$ cat src/rtl/pwm_pkg.sv
// pwm_pkg: state encoding and counter width shared by the PWM generator and capture blocks
package pwm_pkg;
    localparam int PWM_WIDTH = 17;
    typedef enum logic [1:0] {IDLE, WAIT_EDGE, MEAS_HIGH, MEAS_LOW} pwm_state_t;
endpackage

$ cat src/rtl/pwm_capture_if.sv
// pwm_capture_if: control input, measured pin and measurement results of the capture block
interface pwm_capture_if
    import pwm_pkg::*;
#(
    parameter int WIDTH = PWM_WIDTH
);
    logic             enable;
    logic             sigin;
    logic [WIDTH-1:0] ontime;
    logic [WIDTH-1:0] offtime;
    logic             valid;
    logic             overflow;
    logic             stuck;
    modport master (output enable, sigin, input ontime, offtime, valid, overflow, stuck);
    modport slave (input enable, sigin, output ontime, offtime, valid, overflow, stuck);
endinterface

$ cat src/rtl/pwm_capture_sync_edge.sv
// sync_edge: synchronise an asynchronous pin and flag its rising and falling edges
module sync_edge #(
    parameter int SYNC_STAGES = 2
) (
    input  logic clkin,
    input  logic rst,
    input  logic i_sig,
    output logic o_s,
    output logic o_rise,
    output logic o_fall
);
    logic [SYNC_STAGES-1:0] r_sync;
    logic                   r_s_d;
    // synchroniser chain plus a one-cycle-delayed copy of its output for edge detection
    always_ff @(posedge clkin or posedge rst) begin
        if (rst) begin
            r_sync <= '0;
            r_s_d  <= 1'b0;
        end else begin
            r_sync <= {r_sync[SYNC_STAGES-2:0], i_sig};
            r_s_d  <= r_sync[SYNC_STAGES-1];
        end
    end
    assign o_s    = r_sync[SYNC_STAGES-1];
    assign o_rise = o_s & ~r_s_d;
    assign o_fall = ~o_s & r_s_d;
endmodule

$ cat src/rtl/pwm_capture.sv
// pwm_capture: measures high/low time of an external pin, one result pair per rise-to-rise period
module pwm_capture
    import pwm_pkg::*;
#(
    parameter int WIDTH       = PWM_WIDTH,
    parameter int SYNC_STAGES = 2
) (
    input logic          clkin,
    input logic          rst,
    pwm_capture_if.slave bus
);
    localparam logic [WIDTH-1:0] CNT_MAX = '1;
    pwm_state_t       r_state, w_next;
    logic [WIDTH-1:0] r_cnt, r_hi_len, r_ontime, r_offtime;
    logic             r_hi_sat, r_valid, r_overflow;
    logic             w_unused_s, w_rise, w_fall, w_sat, w_cap_hi, w_report;
    sync_edge #(.SYNC_STAGES(SYNC_STAGES)) u_sync (
        .clkin  (clkin),
        .rst    (rst),
        .i_sig  (bus.sigin),
        .o_s    (w_unused_s),
        .o_rise (w_rise),
        .o_fall (w_fall)
    );
    assign w_sat    = r_cnt == CNT_MAX;
    assign w_cap_hi = bus.enable && r_state == MEAS_HIGH && w_fall;
    assign w_report = bus.enable && r_state == MEAS_LOW && w_rise;
    // state register
    always_ff @(posedge clkin or posedge rst) begin
        if (rst) r_state <= IDLE;
        else     r_state <= w_next;
    end
    // next state: a full period must start on a rise, so WAIT_EDGE discards partial levels
    always_comb begin
        w_next = r_state;
        if (!bus.enable) w_next = IDLE;
        else begin
            case (r_state)
                IDLE:      w_next = WAIT_EDGE;
                WAIT_EDGE: w_next = w_rise ? MEAS_HIGH : WAIT_EDGE;
                MEAS_HIGH: w_next = w_fall ? MEAS_LOW : MEAS_HIGH;
                MEAS_LOW:  w_next = w_rise ? MEAS_HIGH : MEAS_LOW;
                default:   w_next = IDLE;
            endcase
        end
    end
    // phase counter: restarts at 1 on every edge so its pre-reload value is the level length
    always_ff @(posedge clkin or posedge rst) begin
        if (rst)                                r_cnt <= '0;
        else if (r_state == IDLE || !bus.enable) r_cnt <= '0;
        else if (w_rise || w_fall)              r_cnt <= WIDTH'(1);
        else if (!w_sat)                        r_cnt <= r_cnt + 1'b1;
    end
    // high-time capture on the fall, result publication and strobe on the closing rise
    always_ff @(posedge clkin or posedge rst) begin
        if (rst) begin
            r_hi_len   <= '0;
            r_hi_sat   <= 1'b0;
            r_ontime   <= '0;
            r_offtime  <= '0;
            r_overflow <= 1'b0;
            r_valid    <= 1'b0;
        end else begin
            r_valid <= w_report;
            if (w_cap_hi) begin
                r_hi_len <= r_cnt;
                r_hi_sat <= w_sat;
            end
            if (w_report) begin
                r_ontime   <= r_hi_len;
                r_offtime  <= r_cnt;
                r_overflow <= r_hi_sat | w_sat;
            end
        end
    end
    assign bus.ontime   = r_ontime;
    assign bus.offtime  = r_offtime;
    assign bus.valid    = r_valid;
    assign bus.overflow = r_overflow;
    assign bus.stuck    = w_sat && (r_state == MEAS_HIGH || r_state == MEAS_LOW);
endmodule

$ cat src/flat_wrapper.sv
// flat-port wrapper written by rule: the top's interface ports become plain ports
module pwm_capture_flat import pwm_pkg::*;
#(
    parameter int WIDTH       = PWM_WIDTH,
    parameter int SYNC_STAGES = 2
)
  (clkin, rst, bus_enable, bus_sigin, bus_ontime, bus_offtime, bus_valid, bus_overflow, bus_stuck);
  pwm_capture_if #(.WIDTH(WIDTH)) bus_i ();
  input logic clkin;
  input logic rst;
  input wire logic [$bits(bus_i.enable)-1:0] bus_enable;
  input wire logic [$bits(bus_i.sigin)-1:0] bus_sigin;
  output wire logic [$bits(bus_i.ontime)-1:0] bus_ontime;
  output wire logic [$bits(bus_i.offtime)-1:0] bus_offtime;
  output wire logic [$bits(bus_i.valid)-1:0] bus_valid;
  output wire logic [$bits(bus_i.overflow)-1:0] bus_overflow;
  output wire logic [$bits(bus_i.stuck)-1:0] bus_stuck;
  assign bus_i.enable = bus_enable;
  assign bus_i.sigin = bus_sigin;
  assign bus_ontime = bus_i.ontime;
  assign bus_offtime = bus_i.offtime;
  assign bus_valid = bus_i.valid;
  assign bus_overflow = bus_i.overflow;
  assign bus_stuck = bus_i.stuck;
  pwm_capture #(.WIDTH(WIDTH), .SYNC_STAGES(SYNC_STAGES)) u_core (.clkin(clkin), .rst(rst), .bus(bus_i));
endmodule
$ cat config.mk
export PLATFORM = ihp-sg13g2
export DESIGN_NAME = pwm_capture_flat
export DESIGN_NICKNAME = d
export VERILOG_FILES = /design/src/rtl/pwm_pkg.sv /design/src/rtl/pwm_capture_if.sv /design/src/rtl/pwm_capture_sync_edge.sv /design/src/rtl/pwm_capture.sv /design/src/flat_wrapper.sv
export SDC_FILE = /design/constraint.sdc
export NUM_CORES = 1
export LEC_CHECK = 0
export ABC_CLOCK_PERIOD_IN_PS = 3500
export BUFFER_PORTS_ARGS = -buffer_cell sg13g2_buf_4
export CAP_MARGIN = 40
export CORE_MARGIN = 24
export CORE_UTILIZATION = 35
export DETAILED_ROUTE_END_ITERATION = 8
export HOLD_SLACK_MARGIN = 0.08
export PLACE_DENSITY_LB_ADDON = 0.2
export SKIP_CTS_REPAIR_TIMING = 1
export SYNTH_ARGS = -nofsm -noshare
export SYNTH_HDL_FRONTEND = slang
export SYNTH_SLANG_ARGS = --single-unit
$ cat constraint.sdc
create_clock -name clkin -period 3.5 [get_ports clkin]
set_input_delay 0.35 -clock clkin [delete_from_list [all_inputs] [get_ports clkin]]
set_output_delay 0.35 -clock clkin [all_outputs]
set_load 0.05 [all_outputs]
[After elaboration in Yosys (flattened, before gate mapping)]
Index checks and enable logic that the tools add are counted.
Cells by class
  multiplexer cells: 8
  shift operators: 0
  reductions and logical operators: 10
  equality and inequality tests: 5
  $mul: 0
  order comparisons: 0
  div/mod/pow operators: 0
  bitwise gates (word level): 5
  $add $sub $neg: 1
Operators by type and width (count)
  two-way mux 17 bit: 3
  adder 17 x 1 -> 17 bit (second input constant): 1
  equality test 17 bit (second input constant): 1
  one-hot mux 2 bit (4 select lines): 1
  logical AND 1 bit: 5
  equality test 2 bit (second input constant): 2
  two-way mux 2 bit: 2
  logical OR 1 bit: 3
  != test 3 bit (second input constant): 1
  AND 1 bit: 2
  equality test 2 x 1 -> 1 bit (second input constant): 1
  logical NOT 2 bit: 1
  two-way mux 1 bit: 2
  NOT 1 bit: 2
  logical NOT 1 bit: 1
  OR 1 bit: 1
Word-level totals
  memories kept: 0
  output and inout port bits: 37
  ROM bits: 0
  memory bits (writable): 0
  bits in latches: 0
  logic and storage cells: 39
  input bits: 4
  flip-flop bits (word level): 76

[Logic depth before layout (Yosys ltp)]
Gate-level depths: netlist of the first run.
  depth in word-level cells: 5
  gate-level depth with buffers: 6
  depth with buffers taken out: 4

[Hierarchy]
A second synthesis of the first run with hierarchy kept.
Unflattened totals
  cell total of the unflattened synthesis: 249
  area total of the unflattened synthesis: 5749.8 µm²
By module, submodules not included
  pwm_capture: seq. area each 3576.2 µm², area an instance 5579.2 µm², cells an instance 243, times used 1
  sync_edge: seq. area each 147.0 µm², area an instance 170.6 µm², cells an instance 6, times used 1

[Worst setup path before layout of the first run]
OpenSTA, ideal clock, no wires.
  path kind: register -> output
  from: reg u_core.r_cnt[1]
  to: out bus_stuck
  data required time: 3.150 ns
  stages on the path, launching flop included: 6
  slack: 2.119 ns
  buffers on the path: 1
  arrival: 1.031 ns
  cells stage by stage: dfrbpq_1 nand4_1 buf_2 or3_2 nor2_1 and2_1
Between the ends
  longest elaborated chain between the ends: 2
Ends and longest elaborated chain
  from (decl): line pwm_capture.sv:14  | logic [WIDTH-1:0] r_cnt, r_hi_len, r_ontime, r_offtime;
  from (signal assigned): line pwm_capture.sv:52  | else if (!w_sat) r_cnt <= r_cnt + 1'b1;
  equality test 17 bit: line pwm_capture.sv:25  | assign w_sat = r_cnt == CNT_MAX;
  logical AND 1 bit: line pwm_capture.sv:80  | assign bus.stuck = w_sat && (r_state == MEAS_HIGH || r_state == MEAS_LOW);
  to (decl): line flat_wrapper.sv:17  | output wire logic [$bits(bus_i.stuck)-1:0] bus_stuck;
Every way passes these cells.

[Final worst setup path of the first run]
Same ends and word-level chain as after synthesis.

==> results of run 1 <==
## flip-flops by register name, summed over array words and instances (netlist names), 2 cells and up
signal                count
u_core.r_cnt             17
u_core.bus.offtime       17
u_core.u_sync.r_sync      2
u_core.bus.ontime        17
u_core.r_state            2
u_core.r_hi_len          17
## placed cells by master (no fill, tap or decap), drive strengths merged, types with 4 or more instances in the layout
| cell | netlist | final |
|---|---|---|
| a21oi | 13 | 13 |
| inv | 7 | 11 |
| and2 | 8 | 8 |
| nor4 | 5 | 5 |
| o21ai | 6 | 6 |
| nor2 | 16 | 16 |
| nor3 | 10 | 10 |
| buf | 10 | 78 |
| nand2 | 4 | 4 |
| nand3 | 4 | 4 |
| dfrbpq | 76 | 76 |
| mux2 | 59 | 59 |
| nand4 | 4 | 4 |
## cells in the mapped netlist, types with 3 or more instances
| cell type | count | area share, % |
|---|---|---|
| a21oi_1 | 13 | 2.1 |
| and2_1 | 8 | 1.3 |
| buf_1 | 3 | 0.38 |
| buf_2 | 7 | 1.1 |
| dfrbpq_1 | 76 | 65 |
| inv_1 | 7 | 0.66 |
| mux2_1 | 57 | 18 |
| nand2_1 | 4 | 0.51 |
| nand3_1 | 4 | 0.63 |
| nand3b_1 | 3 | 0.66 |
| nand4_1 | 4 | 0.76 |
| nor2_1 | 16 | 2.0 |
| nor3_1 | 8 | 1.3 |
| nor4_1 | 4 | 0.76 |
| o21ai_1 | 6 | 0.95 |
## per-layer routing
layer / GRT usage [%] / vias up / share of wire [%]
Metal3: 7.21 / 10 / 48
Metal1: - / 1049 / -
Metal2: 9.49 / 851 / 52
Metal4: 0 / 0 / 0.38
Metal5: 0 / - / 0
## where the power goes
| group | internal [mW] | total, mW | switching [mW] |
|---|---|---|---|
| Clock | 0.347 | 0.568 | 0.221 |
| Combinational | 0.0129 | 0.0372 | 0.0242 |
| Sequential | 1.18 | 1.19 | 0.00385 |
## cell type report
type | instances | area [um^2]
fill | 927 | 9120
clock inverter | 4 | 21.8
inverter | 7 | 38.1
timing repair buffer | 62 | 749
sequential | 76 | 3720
clock buffer | 17 | 392
multi-input combinational | 143 | 1890
## stage by stage
step	hold WS [ns]	setup slack (ns)	cell area (um^2)	instances	util [%]
after floorplan	0.184	1.62	5730	236	-
after global placement	0.185	1.92	6380	287	40.1
after detailed placement	0.186	1.87	6380	287	40.1
after CTS	0.0915	1.51	6790	308	42.7
after global routing	0.164	1.38	6810	309	42.8
final	0.184	1.53	6810	309	42.8
## worst min-delay path by stage
stage	startpoint	end	cells after the start
floorplan	u_core.u_sync.r_sync[0]	u_core.u_sync.r_sync[1]	0
global placement	u_core.u_sync.r_sync[0]	u_core.u_sync.r_sync[1]	0
detailed placement	u_core.u_sync.r_sync[0]	u_core.u_sync.r_sync[1]	0
CTS	bus_sigin	u_core.u_sync.r_sync[0]	1
global route	bus_enable	u_core.r_state[0]	2
finish	bus_enable	u_core.r_state[0]	2
## logic make-up after synthesis
group | after synthesis | synth area share, %
AOI/OAI and AO/OA | 19 | 3.01
xor gates and xnor gates | 1 | 0.253
buffers and inverters | 17 | 2.15
DFF | 76 | 65.0
muxes | 59 | 18.7
and+or+nand+nor | 64 | 10.9
==> summary.txt, run 1 <==
Pwr
  • VDD IR-drop max: 2.00 mV
  • Overall Power: 1.79 mW
  • Leakage power: 614 nW
  • Power per cell area: 263 nW/um^2

Synthesis
  • Syn_area_per_cell: 24.3 um^2
  • Sequential element share of the synthesized area: 65.0%
  • Synthesis-stage register bit count: 76
  • Main synth FF type: dfrbpq_1
  • Mapped Nets: 240
  • Synthesized cell area: 5730 um^2
  • Syn. warnings: 1
  • Yosys cell types: 26
  • Mapped Cells: 236

Routing
  • Pre-antenna DRT Iters: 4
  • Starting DRT DRC Count: 90
  • Via/cell ratio: 6.18
  • WL per Instance: 28.6 um
  • Metal4 wire len: 34 um
  • Metal3 Wirelength: 4230 um
  • Wire length on Metal2: 4570 um
  • Residual DRC count: 0
  • Vias: 1910
  • Antenna Nets Post-Route: 0
  • WL final: 8840 um

GRT
  • Gr usage total: 4.12%
  • First-pass GRT wire length: 14100 um
  • Vias in the first global route: 2094
  • Overflow after GRT: 0
  • Largest net degree at the start of global routing: 17
  • Antenna violations before repair: 0

Flow run
  • Maxcap violations: 0

Timing
  • Final Slew Violations: 0
  • Final hold violations: 0
  • Fmax: 0.507 GHz
  • Slew HR: 83.0%
  • RSZ-0062 raised after global routing: false
  • Final TNS setup: 0 ns
  • Post-Route Skew: 0.00279 ns
  • Max-fanout violation count: 1
  • Actual slew at the worst max-slew pin: 0.425 ns
  • Fin crit period: 1.97 ns
  • Final setup fails: 0
  • Final worst-path cycle share: 56.3%

Die
  • Starting Density: 36.0%
  • Core ar.: 15900 um^2
  • Die area: 31000 um^2
  • Die Ht: 176 um
  • # Taps: 0
  • DIE WIDTH: 176 um
  • Io pins: 41
  • Num rows: 33

Critical path
  • RR Endpoint: u_core.r_cnt[13]
  • CP required: 3.15 ns
  • Crit path to: bus_stuck
  • Critical setup path kind: register to output port
  • Worst-path cell chain: nand4_1 > or3_2 > nor2_1 > and2_1 > buf_4
  • Levels on crit path: 5
  • Crit path max fanout: 7
  • Worst setup path start: u_core.r_cnt[1]
  • Buf/Inv on CP: 1
  • Reg2reg start: u_core.r_cnt[1]
  • CP startpoint kind: register
  • R2R setup slack: 2.04 ns
  • Slowest stage delay, CP: 0.39 ns
  • Family with the most delay on the worst path: simple AND/OR/NAND/NOR gates
  • Slowest-stage cell, CP: nand4_1
  • R2R depth: 4
  • Arrival time at the worst endpoint: 1.62 ns
  • Setup crit end kind: output port

CTS
  • Clk sinks: 76
  • CTS tree: built
  • Max Root-Sink Buffers: 2
  • CTS HTree Levels: 4
  • CTS Buf Count: 17
  • CTS clk-pin slew, worst paths: 0.03 ns
  • Worst skew pair latency: 0.33 ns
  • CTS root buffer: buf_4

Worst hold path
  • Worst Hold Class: primary input to register

Run status
  • Status: complete, but fails checks
  • Failing checks: max-fanout violations

Final layout
  • Share of layout cells above drive strength 1: 20.4%
  • Ant diodes: 0
  • Layout area overhead: 18.8%
  • Final #Nets: 311

Placement
  • Port Buffer Count: 40
  • Detail Placement HPWL: 6480 um
  • GP Congestion: 0.486
Note: power is estimated with default switching activity, not from simulation.
==> inputs of run 2 (changes only) <==
--- a/config.mk
+++ b/config.mk
@@ -5,7 +5,7 @@
 export SDC_FILE = /design/constraint.sdc
 export NUM_CORES = 1
 export LEC_CHECK = 0
-export ABC_CLOCK_PERIOD_IN_PS = 3500
+export ABC_CLOCK_PERIOD_IN_PS = 1600
 export BUFFER_PORTS_ARGS = -buffer_cell sg13g2_buf_4
 export CAP_MARGIN = 40
 export CORE_MARGIN = 24
==> constraint.sdc (replaced) <==
create_clock -name clkin -period 1.6 [get_ports clkin]
set_input_delay 0.16 -clock clkin [delete_from_list [all_inputs] [get_ports clkin]]
set_output_delay 0.16 -clock clkin [all_outputs]
set_load 0.05 [all_outputs]
==> run 2 against run 1 <==
Against the previous run: the run still ends with max-fanout violations unresolved; highest routed layer unchanged; clock power rose by 120%; via count up 6.2%; worst hold slack improved by 0.010 ns; core utilization is 1.4 points higher; global-route usage about the same; register-to-register slack worse by 1.7 ns; routed wire length increased by 0.45%; flip-flop and latch count stayed put; largest cell class unchanged; clock skew increased by 0.0017 ns; first-iteration DRC count is 29% higher; final area up 3.2%; sequential power grew 120%.
==> summary.txt, run 2 (synthesis results as in run 1) <==
Run status
  • Status: complete, but fails checks
  • Failing checks: max-fanout violations

Routing
  • Via/cell ratio: 6.17
  • WL per Instance: 27.0 um
  • Starting DRT DRC Count: 116
  • WL final: 8880 um
  • Vias: 2029
  • Pre-antenna DRT Iters: 4
  • Antenna Nets Post-Route: 0
  • Residual DRC count: 0

GRT
  • First-pass GRT wire length: 14100 um
  • Largest net degree at the start of global routing: 17
  • Antenna violations before repair: 0
  • Vias in the first global route: 2164
  • Overflow after GRT: 0
  • Gr usage total: 4.13%

Critical path
  • R2R depth: 5
  • RR Endpoint: u_core.bus.offtime[9]
  • CP startpoint kind: register
  • Worst setup path start: u_core.r_cnt[3]
  • Setup crit end kind: output port
  • Crit path max fanout: 5
  • R2R setup slack: 0.35 ns
  • Critical setup path kind: register to output port
  • CP required: 1.44 ns
  • Crit path to: bus_stuck
  • Arrival time at the worst endpoint: 1.34 ns
  • Reg2reg start: u_core.u_sync.r_sync[1]

Final layout
  • Final #Nets: 331
  • Non-filler cells, final: 329
  • Share of layout cells above drive strength 1: 22.2%
  • Commonest non-fill, non-tap cell in the layout: dfrbpq_1
  • Commonest non-fill, non-tap cells in the layout: 74 x dfrbpq_1, 57 x mux2_1, 42 x buf_4
  • Layout area overhead: 22.6%
  • Ant diodes: 0
  • Final instance area: 7030 um^2
  • Final core occ: 44.1%

CTS
  • CTS root buffer: buf_4
  • Clk sinks: 76
  • Max Root-Sink Buffers: 2
  • CTS HTree Levels: 4
  • CTS Buf Count: 17
  • CTS tree: built
  • Worst skew pair latency: 0.33 ns
  • CTS clk-pin slew, worst paths: 0.03 ns

Timing
  • Setup ws final: 0.103 ns
  • Final worst-path cycle share: 93.6%
  • Max-fanout violation count: 1
  • Slew HR: 82.3%
  • Final hold slack: 0.194 ns
  • Fin crit period: 1.50 ns
  • Final TNS setup: 0 ns
  • Actual slew at the worst max-slew pin: 0.445 ns
  • Final hold violations: 0
  • Final Slew Violations: 0
  • Fmax: 0.668 GHz
  • Post-Route Skew: 0.00453 ns
  • Final setup fails: 0

Die
  • Num rows: 33
  • # Taps: 0
  • Die Ht: 176 um
  • Starting Density: 36.0%
  • Die area: 31000 um^2
  • Core ar.: 15900 um^2
  • Io pins: 41
  • DIE WIDTH: 176 um

Pwr
  • Overall Power: 3.92 mW
  • Power per cell area: 558 nW/um^2
  • VDD IR-drop max: 6.04 mV
  • Leakage power: 603 nW

Placement
  • Detail Placement HPWL: 6630 um
  • Placed instance area: 6500 um^2
  • GP Congestion: 0.488
  • Pre-CTS WS: 0.322 ns
  • DP Cell Count: 299
  • Port Buffer Count: 40

Worst hold path
  • Worst Hold Class: register to register
  • Worst Hold Launch: u_core.u_sync.r_sync[0]

Flow run
  • Maxcap violations: 0
run 2: power by group:
group / switching (mW) / internal, mW
Combinational: 0.0539 / 0.0341
Sequential: 0.00856 / 2.59
Clock: 0.481 / 0.760
Total: 0.543 / 3.38
run 2: routing by layer:
metal	GRT usage, %	vias up	wire (um)
Metal5	0	-	0
Metal4	0	0	120
Metal3	7.18	18	4270
Metal2	9.57	929	4480
Metal1	-	1082	-
run 2: worst max-delay path, stage by stage, from the launching register on:
cell and delay (ns):
dfrbpq_1 0.23, nand4_1 0.14, buf_2 0.12, or3_2 0.22
nor2_2 0.08, and2_1 0.10, buf_4 0.12
run 2: final cells by class:
class                      count  area (um^2)
multi-input combinational    143         1890
sequential                    76         3730
fill                         922         8900
clock inverter                 4         21.8
timing repair buffer          82          958
clock buffer                  17          392
inverter                       7         39.9
run 2: worst min-delay path by stage:
stage | endpoint | slack, ns | depth (start not counted)
2_1_floorplan | u_core.u_sync.r_sync[1] | 0.18 | 0
3_3_place_gp | u_core.u_sync.r_sync[1] | 0.19 | 0
3_5_place_dp | u_core.u_sync.r_sync[1] | 0.19 | 0
4_1_cts | u_core.u_sync.r_sync[0] | -0.10 | 1
5_1_grt | u_core.u_sync.r_sync[1] | 0.20 | 0
6_report | u_core.u_sync.r_sync[1] | 0.19 | 0
==> inputs of run 3 (changes only) <==
--- a/config.mk
+++ b/config.mk
@@ -5,7 +5,7 @@
 export SDC_FILE = /design/constraint.sdc
 export NUM_CORES = 1
 export LEC_CHECK = 0
-export ABC_CLOCK_PERIOD_IN_PS = 1600
+export ABC_CLOCK_PERIOD_IN_PS = 1650
 export BUFFER_PORTS_ARGS = -buffer_cell sg13g2_buf_4
 export CAP_MARGIN = 40
 export CORE_MARGIN = 24
==> constraint.sdc (replaced) <==
create_clock -name clkin -period 1.65 [get_ports clkin]
set_input_delay 0.165 -clock clkin [delete_from_list [all_inputs] [get_ports clkin]]
set_output_delay 0.165 -clock clkin [all_outputs]
set_load 0.05 [all_outputs]
==> run 3 against run 2 <==
Against the previous run: clock skew down 0.0023 ns; power down 2.8%; highest routed layer unchanged; combinational power down 6.2%; final cell count down 0.30%; the run still ends with max-fanout violations unresolved; sequential power down 3%; non-clock buffer count down 1.
==> summary.txt, run 3 (synthesis results as in run 1) <==
Critical path
  • Arrival time at the worst endpoint: 1.38 ns
  • Crit path max fanout: 6
  • Worst-path cell chain: nand3_1 > or3_2 > nor2_1 > and2_1 > buf_4
  • R2R setup slack: 0.36 ns
  • Setup crit end kind: output port
  • Slowest-stage cell, CP: or3_2
  • Critical setup path kind: register to output port
  • CP required: 1.48 ns
  • Slowest stage delay, CP: 0.26 ns
  • CP startpoint kind: register

Timing
  • Final setup fails: 0
  • Fmax: 0.649 GHz
  • Final hold slack: 0.200 ns
  • Actual slew at the worst max-slew pin: 0.379 ns
  • Final hold violations: 0
  • Fin crit period: 1.54 ns
  • Final Slew Violations: 0
  • Final worst-path cycle share: 93.4%
  • Setup ws final: 0.110 ns
  • Slew HR: 84.9%
  • Post-Route Skew: 0.00224 ns
  • Max-fanout violation count: 1

Placement
  • Port Buffer Count: 40
  • Pre-CTS WS: 0.372 ns
  • GP Congestion: 0.488
  • Placed instance area: 6450 um^2
  • Detail Placement HPWL: 6600 um

Die
  • Io pins: 41
  • DIE WIDTH: 176 um
  • Die Ht: 176 um
  • Starting Density: 36.0%
  • Core ar.: 15900 um^2
  • # Taps: 0
  • Die area: 31000 um^2
  • Num rows: 33

GRT
  • Antenna violations before repair: 0
  • Largest net degree at the start of global routing: 17
  • First-pass GRT wire length: 14400 um
  • Overflow after GRT: 0
  • Gr usage total: 4.19%
  • Vias in the first global route: 2188

Final layout
  • Layout area overhead: 21.7%
  • Commonest non-fill, non-tap cell in the layout: dfrbpq_1
  • Final instance area: 6980 um^2
  • Commonest non-fill, non-tap cells in the layout: 73 x dfrbpq_1, 57 x mux2_1, 41 x buf_4
  • Ant diodes: 0
  • Final #Nets: 330
  • Filler instances: 933
  • Share of layout cells above drive strength 1: 21.0%

Routing
  • Residual DRC count: 0
  • WL final: 9010 um
  • Starting DRT DRC Count: 96
  • Metal4 wire len: 113 um
  • Vias: 2017
  • Antenna Nets Post-Route: 0
  • WL per Instance: 27.5 um
  • Metal3 Wirelength: 4360 um
  • Pre-antenna DRT Iters: 4
  • Via/cell ratio: 6.15
  • Wire length on Metal2: 4530 um

Run status
  • Status: complete, but fails checks
  • Failing checks: max-fanout violations

CTS
  • Worst skew pair latency: 0.33 ns
  • CTS clk-pin slew, worst paths: 0.03 ns
  • CTS tree: built
  • Clk sinks: 76
  • Max Root-Sink Buffers: 2
  • CTS root buffer: buf_4
  • CTS HTree Levels: 4
  • CTS Buf Count: 17

Pwr
  • Overall Power: 3.81 mW
  • VDD IR-drop max: 3.46 mV
  • Power per cell area: 547 nW/um^2
  • Leakage power: 603 nW

Flow run
  • Maxcap violations: 0

Worst hold path
  • Worst Hold Class: register to register
-- run 3: final timing paths --
path                                    startpoint                 endpoint  cells after the start
hold reg to reg            u_core.u_sync.r_sync[0]  u_core.u_sync.r_sync[1]                      0
setup reg to reg                   u_core.r_cnt[2]         u_core.r_cnt[16]                      7
setup / recovery                  u_core.r_cnt[10]                bus_stuck                      5
max in group asynchronous                      rst    u_core.bus.offtime[7]                      5
hold / removal             u_core.u_sync.r_sync[0]  u_core.u_sync.r_sync[1]                      0
min in group asynchronous                      rst  u_core.u_sync.r_sync[0]                      3
-- run 3: power by group --
part	switching (mW)	total, mW	internal (mW)
Sequential	0.00862	2.52	2.51
Combinational	0.0515	0.0826	0.0311
Clock	0.478	1.22	0.737
Total	0.538	3.81	3.27
-- run 3: layer usage --
layer / GRT usage [%] / vias to the layer above / part of all wire (%)
Metal4: 0 / 0 / 1.3
Metal3: 7.32 / 17 / 48
Metal1: - / 1082 / -
Metal2: 9.66 / 918 / 50
Metal5: 0 / - / 0
-- run 3: per-stage QoR --
stage / util [%] / TNS (ns) / cells
2_1_floorplan: - / 0 / 236
3_3_place_gp: 40.5 / 0 / 296
4_1_cts: 43.1 / 0 / 317
3_5_place_dp: 40.5 / 0 / 296
6_report: 43.8 / 0 / 328
5_1_grt: 43.8 / -0.0114 / 328
-- run 3: cell type report --
class | instances | area, um^2 | share of cell area, %
clock buffer | 17 | 392 | 5.62
sequential | 76 | 3730 | 53.4
multi-input combinational | 143 | 1890 | 27.0
timing repair buffer | 81 | 909 | 13.0
inverter | 7 | 39.9 | 0.572
clock inverter | 4 | 21.8 | 0.312
-- run 3: worst max-delay path, delay by kind of cell (launching register included) --
family / cells / cell delay (ns)
flops: 1 / 0.23
simple gates: 4 / 0.68
buf+inv: 1 / 0.13
